==> config.mk <==
export PLATFORM = ihp-sg13g2
export DESIGN_NAME = hazard_flush_controller
export DESIGN_NICKNAME = d
export VERILOG_FILES = /design/src/rtl/hazard_flush_controller_pkg.sv /design/src/rtl/hazard_flush_controller_hazard_detect.sv /design/src/rtl/hazard_flush_controller.sv
export SDC_FILE = /design/constraint.sdc
export NUM_CORES = 1
export LEC_CHECK = 0
export ABC_CLOCK_PERIOD_IN_PS = 1000
export BUFFER_PORTS_ARGS = -buffer_cell sg13g2_buf_2
export CORE_AREA = 35 35 98 101
export DETAILED_ROUTE_END_ITERATION = 7
export DIE_AREA = 0 0 133 136
export GPL_ROUTABILITY_DRIVEN = 1
export HOLD_SLACK_MARGIN = 0.05
export PLACE_DENSITY = 0.45
export SETUP_SLACK_MARGIN = 0.02
export SLEW_MARGIN = 20
export SYNTH_ARGS = -nofsm -noshare
export SYNTH_HDL_FRONTEND = slang
export SYNTH_SLANG_ARGS = --single-unit
export TNS_END_PERCENT = 20
==> constraint.sdc <==
create_clock -name clk -period 1 [get_ports clk]
set_input_delay 0.05 -clock clk [delete_from_list [all_inputs] [get_ports clk]]
set_output_delay 0.05 -clock clk [all_outputs]
set_load 0.05 [all_outputs]
==> src/rtl/hazard_flush_controller_pkg.sv <==
// Shared widths and FSM encoding for the hazard/flush controller.
// Imported by the top level and by the hazard-compare sub-module.
package hazard_flush_controller_pkg;

  localparam int REG_ADDR_W = 4;
  localparam int CNT_W      = 4;

  typedef enum logic [1:0] {
    ST_IDLE    = 2'd0,
    ST_WAIT    = 2'd1,
    ST_RELEASE = 2'd2
  } mem_state_t;

endpackage

==> src/rtl/hazard_flush_controller_hazard_detect.sv <==
// Combinational ID-stage source versus EX/MEM destination comparison.
// Only EX-stage loads stall when forwarding is enabled.
module hazard_detect
  import hazard_flush_controller_pkg::*;
(
  input  logic [REG_ADDR_W-1:0] src1,
  input  logic [REG_ADDR_W-1:0] src2,
  input  logic                  src1_valid,
  input  logic                  two_src,
  input  logic                  forwarding_en,
  input  logic [REG_ADDR_W-1:0] exe_dest,
  input  logic                  exe_wb_en,
  input  logic                  exe_mem_read_en,
  input  logic [REG_ADDR_W-1:0] mem_dest,
  input  logic                  mem_wb_en,
  output logic                  hazard
);

  logic [REG_ADDR_W-1:0] srcs [2];
  logic [1:0]            use_src;
  logic [1:0]            hit;

  assign srcs[0]    = src1;
  assign srcs[1]    = src2;
  assign use_src[0] = src1_valid;
  assign use_src[1] = two_src;

  genvar gi;
  generate
    for (gi = 0; gi < 2; gi++) begin : g_src
      logic exe_match;
      logic mem_match;
      // With forwarding, only a load in EX cannot be bypassed in time.
      assign exe_match = exe_wb_en && (srcs[gi] == exe_dest) &&
                         (!forwarding_en || exe_mem_read_en);
      assign mem_match = !forwarding_en && mem_wb_en && (srcs[gi] == mem_dest);
      assign hit[gi]   = use_src[gi] && (exe_match || mem_match);
    end
  endgenerate

  assign hazard = |hit;

endmodule

==> src/rtl/hazard_flush_controller.sv <==
// Pipeline freeze/flush control: MEM-access freeze FSM plus prioritised
// branch flush and data-hazard stall.
module hazard_flush_controller
  import hazard_flush_controller_pkg::*;
#(
  parameter int MEM_WAIT_CYCLES = 4
) (
  input  logic                  clk,
  input  logic                  rst,
  input  logic [REG_ADDR_W-1:0] src1,
  input  logic [REG_ADDR_W-1:0] src2,
  input  logic                  src1_valid,
  input  logic                  two_src,
  input  logic                  forwarding_en,
  input  logic [REG_ADDR_W-1:0] exe_dest,
  input  logic                  exe_wb_en,
  input  logic                  exe_mem_read_en,
  input  logic [REG_ADDR_W-1:0] mem_dest,
  input  logic                  mem_wb_en,
  input  logic                  mem_req,
  input  logic                  branch_taken,
  output logic                  freeze_pc,
  output logic                  freeze_if_id,
  output logic                  flush_if_id,
  output logic                  flush_id_ex,
  output logic                  freeze_all
);

  mem_state_t       state_reg, state_next;
  logic [CNT_W-1:0] wait_cnt_reg, wait_cnt_next;
  logic             hazard;
  logic             mem_freeze;

  hazard_detect u_hazard_detect (
    .src1            (src1),
    .src2            (src2),
    .src1_valid      (src1_valid),
    .two_src         (two_src),
    .forwarding_en   (forwarding_en),
    .exe_dest        (exe_dest),
    .exe_wb_en       (exe_wb_en),
    .exe_mem_read_en (exe_mem_read_en),
    .mem_dest        (mem_dest),
    .mem_wb_en       (mem_wb_en),
    .hazard          (hazard)
  );

  always_ff @(posedge clk) begin
    if (rst) begin
      state_reg    <= ST_IDLE;
      wait_cnt_reg <= '0;
    end else begin
      state_reg    <= state_next;
      wait_cnt_reg <= wait_cnt_next;
    end
  end

  // The request cycle counts as the first frozen cycle, hence the -2 preload.
  always_comb begin
    state_next    = state_reg;
    wait_cnt_next = wait_cnt_reg;
    mem_freeze    = 1'b0;
    case (state_reg)
      ST_IDLE: begin
        if (mem_req) begin
          mem_freeze    = 1'b1;
          state_next    = ST_WAIT;
          wait_cnt_next = CNT_W'(MEM_WAIT_CYCLES - 2);
        end
      end
      ST_WAIT: begin
        mem_freeze = 1'b1;
        if (wait_cnt_reg == '0) begin
          state_next = ST_RELEASE;
        end else begin
          wait_cnt_next = wait_cnt_reg - 1'b1;
        end
      end
      ST_RELEASE: begin
        state_next = ST_IDLE;
      end
      default: begin
        state_next    = ST_IDLE;
        wait_cnt_next = '0;
      end
    endcase
  end

  always_comb begin
    freeze_pc    = 1'b0;
    freeze_if_id = 1'b0;
    flush_if_id  = 1'b0;
    flush_id_ex  = 1'b0;
    freeze_all   = 1'b0;
    if (!rst) begin
      if (mem_freeze) begin
        freeze_all   = 1'b1;
        freeze_pc    = 1'b1;
        freeze_if_id = 1'b1;
      end else if (branch_taken) begin
        flush_if_id  = 1'b1;
        flush_id_ex  = 1'b1;
      end else if (hazard) begin
        freeze_pc    = 1'b1;
        freeze_if_id = 1'b1;
        flush_id_ex  = 1'b1;
      end
    end
  end

endmodule
# Yosys cells after proc, flatten, opt, wreduce, memory -nomap -nowiden
# Cells that the tools add are included.
# op_classes
add_sub_neg	1
eq_ne	9
muxes	20
bitwise_logic	1
n_reduce_logical	18
# op_table
cell	n
$eq 4x4->1	4
$mux 1	13
$pmux 4 s3	1
$logic_and 1x1->1	9
$mux 4	2
$ne 2x2->1 const B	3
$logic_not 4->1	1
$mux 2	2
$pmux 2 s2	1
$sub 4x1->4 const B	1
$logic_or 1x1->1	3
$reduce_and 3->1	1
$eq 2x1->1 const B	1
$eq 2x2->1 const B	1
$logic_not 2->1	1
$pmux 1 s2	1
$reduce_and 2->1	1
$reduce_or 2->1	1
$logic_not 1->1	1
$not 1->1	1
# totals
regBits	6
in_bits	26
out_inout_bits	5
elab_cells	51

# Longest topological paths before layout
# logic_depth
depth_word	10
depth_mapped	6
depth_no_buf	5

# Cells and area by module
# A second synthesis with hierarchy kept.
# unflattened
hier_cells	76
area_unflattened_um2	1063.2
# modules_own_cells
mod	n_inst	cells_per_inst	area_each_um2	seq_area_each_um2
hazard_flush_controller	1	49	703.9	293.9
hazard_detect	1	27	359.3	0.0

# Worst setup path before layout
# Ideal clock, no wire load.
# synth_timing
kind	reg2out
startpoint	reg state_reg[1]
endpoint	out freeze_pc
arrival_ns	1.220
required_ns	0.950
setup_slack_ns	-0.270
path_stages_with_launch	6
path_buffers	1
path_cell_list	dfrbpq_1 > inv_1 > o21ai_1 > nor2_1 > a21o_1 > buf_1
# synth_via
elab_chain_cells	4
elab_cells_between_ends	5
cone_classes	1 x eq/ne; 3 x mux; 1 x reduce/logical
# synth_lines
item	line	source
from (decl)	hazard_flush_controller.sv:29	mem_state_t state_reg, state_next;
from (signal assigned)	hazard_flush_controller.sv:53	state_reg <= state_next;
$eq 2x1->1 / $logic_not 2->1 (equally long branches)	hazard_flush_controller.sv:63	case (state_reg)
$pmux 1 s2 (*)	hazard_flush_controller.sv:63	
$mux 1 (*) (2 in a row)	n/a	
to (decl)	hazard_flush_controller.sv:22	output logic freeze_pc,
# Every way passes the cells marked *; elsewhere a longest branch is shown, timed or not.

# Worst setup path in the final report
# layout_timing
startpoint	in src1[0]
endpoint	out freeze_if_id
# layout_via
elab_chain_cells	10
elab_cells_between_ends	12
cone_classes	2 x eq/ne; 4 x mux; 6 x reduce/logical
# layout_lines
item	line	source
from (decl)	hazard_flush_controller.sv:10	input logic [REG_ADDR_W-1:0] src1,
$eq 4x4->1	hazard_flush_controller_hazard_detect.sv:34	assign exe_match = exe_wb_en && (srcs[gi] == exe_dest) &&
$logic_and 1x1->1 (2 in a row)	hazard_flush_controller_hazard_detect.sv:34	
$logic_or 1x1->1 (*)	hazard_flush_controller_hazard_detect.sv:37	assign hit[gi] = use_src[gi] && (exe_match || mem_match);
$logic_and 1x1->1 (*)	hazard_flush_controller_hazard_detect.sv:37	
$reduce_or 2->1 (*)	hazard_flush_controller_hazard_detect.sv:41	assign hazard = |hit;
$mux 1 (*)	hazard_flush_controller.sv:103	end else if (hazard) begin
$mux 1 (*)	hazard_flush_controller.sv:100	end else if (branch_taken) begin
$mux 1 (*)	hazard_flush_controller.sv:96	if (mem_freeze) begin
$mux 1 (*)	hazard_flush_controller.sv:95	if (!rst) begin
to (decl)	hazard_flush_controller.sv:23	output logic freeze_if_id,
# Marked as above.

==> metrics.md <==
| Metric | Value |
|---|---|
| Tap cells | `0` |
| Avg Synthesized Cell Area | `13.9 sq um` |
| Main area contributors after synthesis | `dfrbpq_1 29%, xor2_1 20%, nor2_1 5.0%` |
| Sequential area share after synthesis | `28.9%` |
| Gate Count Post-Synth | `73` |
| Main synth FF type | `dfrbpq_1` |
| Synth top area share | `28.9%` |
| Die area | `18100 sq um` |
| Fmax | `1.10 GHz` |
| TNS Setup | `0 ns` |
| Drt wl/cell | `26.5 um` |
| Crit path DAT | `0.86 ns` |
| RSZ-0062 raised after global routing | `yes` |
| CTS Sinks | `6` |
| Final worst-path cycle share | `91.2%` |
| Vias in the first global route | `674` |
| Total Power | `669 uW` |
| # DRC | `0` |
| Max Cap Viol | `0` |
| Nature of the critical path startpoint | `input pin` |
| Drt first-iter violations | `28` |
| Overflow after GRT | `0` |
| Detailed Route WL | `2940 um` |
| Max reg flops | `4` |
| Largest net degree at the start of global routing | `9` |
| Outcome | `completed` |
| Min cycle time layout | `0.912 ns` |
| Initial core utilization | `26.7%` |
| Antenna diodes | `0` |
| Fillcell total | `273` |
| Row count | `16` |
| CTS tree | `done` |
| DRT Pass-1 Iters | `2` |
| Leakage | `0.153 uW` |
| Largest area contributor in the netlist | `dfrbpq_1` |
| Die width | `133 um` |
| PD cells | `476 nW/um^2` |
| Max rail drop VDD | `0.00411 V` |
| Worst-path fanout max | `2` |
| Post-route ant nets | `0` |
| Share of layout cells above drive strength 1 | `36.9%` |
| Setup Crit Path Kind | `input pin to primary output` |
| Skew-Pair Late Insertion Delay | `0.14 ns` |
| Max transition margin | `92.6%` |
| Synth unique cells | `24` |
| Total track usage | `2.30%` |
| Worst Path Required | `0.95 ns` |
| Area Growth Syn to Fin | `38.2%` |
| Endpoints failing hold | `0` |
| Actual slew at the worst max-slew pin | `0.186 ns` |
| I/O pin count | `31` |
| Clk slew on worst S/H paths | `0.04 ns` |
| Skew final | `0.00192 ns` |
| Clock Tree Buf Depth | `2` |
| Via count | `584` |
| H-tree level count | `1` |
| Postcts setup bufs | `0` |
| Initial antenna violation count | `0` |
| Root Buffer | `buf_2` |
| CTS Buf Count | `3` |
| Mapped Area | `1020 sq um` |
| Slew Limit Fails | `0` |
| Hpwl dp | `2640 um` |
| Setup violators final | `0` |
| Non-Filler Instances | `111` |
| Die height | `136 um` |
| First-pass GRT wire length | `4370 um` |
| Post-Place Cells | `108` |
| Max-fanout violation count | `0` |
| Placer's final routability congestion estimate | `0.518` |
| Vias/cell | `5.26` |
| Syn. warnings | `1` |
| Core area | `3800 sq um` |
| #FFs+latches synth | `6` |
| # port buffers | `30` |
| Worst Hold Class | `input pin to flop` |
| Layout net count | `139` |
| Critical path capture point type | `primary output` |
-- cells in the final DEF, fill, tap and decap left out, types with 3 or more instances in the layout --
master / instances
nor2_1: 5
o21ai_1: 4
a21oi_1: 3
nand2b_1: 3
and3_1: 3
tiehi: 6
nor4_1: 3
buf_2: 29
nor3_1: 4
dfrbpq_1: 4
and2_1: 3
inv_1: 6
xor2_1: 14
-- area by class of cell --
type | instances | area (sq um) | share of cell area (%)
sequential | 6 | 298 | 21.2
multi-input combinational | 59 | 684 | 48.7
tie | 6 | 43.5 | 3.10
timing repair buffer | 31 | 319 | 22.7
clock buffer | 3 | 27.2 | 1.94
inverter | 6 | 32.7 | 2.33
-- routing by layer --
| metal | wire length, um | track usage (%) | part of all wire [%] |
|---|---|---|---|
| Metal5 | 0 | 0 | 0 |
| Metal2 | 1420 | 4.99 | 48 |
| Metal3 | 1480 | 4.28 | 50 |
| Metal4 | 38 | 0 | 1.3 |
-- power breakdown --
part | internal, uW | switching (uW)
Sequential | 342 | 9.16
Clock | 58.9 | 56.0
Combinational | 94.2 | 109
Total | 495 | 174
-- Yosys cell counts, types with 3 or more instances --
library cell / instances
o21ai_1: 4
nand2b_1: 3
and2_1: 3
nor3_1: 4
a21oi_1: 3
and3_1: 3
nor2_1: 7
inv_1: 6
nor4_1: 3
dfrbpq_1: 6
xor2_1: 14
-- stage by stage --
stage / cell area, sq um / util (%) / hold WS [ns] / worst slack (ns)
after global routing: 1400 / 36.9 / 0.103 / 0.0155
after global placement: 1330 / 35.0 / 0.260 / 0.0657
after CTS: 1360 / 35.7 / 0.102 / 0.0318
final: 1400 / 36.9 / 0.0966 / 0.0883
after detailed placement: 1330 / 35.0 / 0.259 / 0.0624
after floorplan: 1060 / - / 0.106 / 0.0386
-- worst paths after layout --
| path | from | end | slack, ns | cells past startpoint |
|---|---|---|---|---|
| max | src1[0] | freeze_if_id | 0.09 | 7 |
| min | rst | wait_cnt_reg[0] | 0.1 | 2 |
| max reg2reg | wait_cnt_reg[1] | wait_cnt_reg[1] | 0.11 | 5 |
| min reg2reg | state_reg[1] | state_reg[1] | 0.28 | 1 |
-- worst max-delay path, cell delays in order --
cell and delay, ns:
buf_2 0.07, xor2_1 0.11, nor4_2 0.16, nand4_1 0.16, nand3_1 0.08, a21o_2 0.12, buf_4 0.13
-- cells by family (layout without fill, tap and decap cells) --
group                  Yosys count  after routing  synth area share, %
other                            1              6                0.714
AO/OA/AOI/OAI                   13             13                 13.7
flip-flops                       6              6                 28.9
buffers and inverters            7             40                 3.93
XOR/XNOR                        16             16                 22.9
AND/OR/NAND/NOR                 30             30                 29.8
-- what timing repair did --
action	4_1_cts	5_1_grt
setup endpoints to repair	0	5
hold buffers	0	0
hold endpoints to repair	0	0
resized for setup	0	9
No activity file was read; power rests on OpenSTA's default activity.
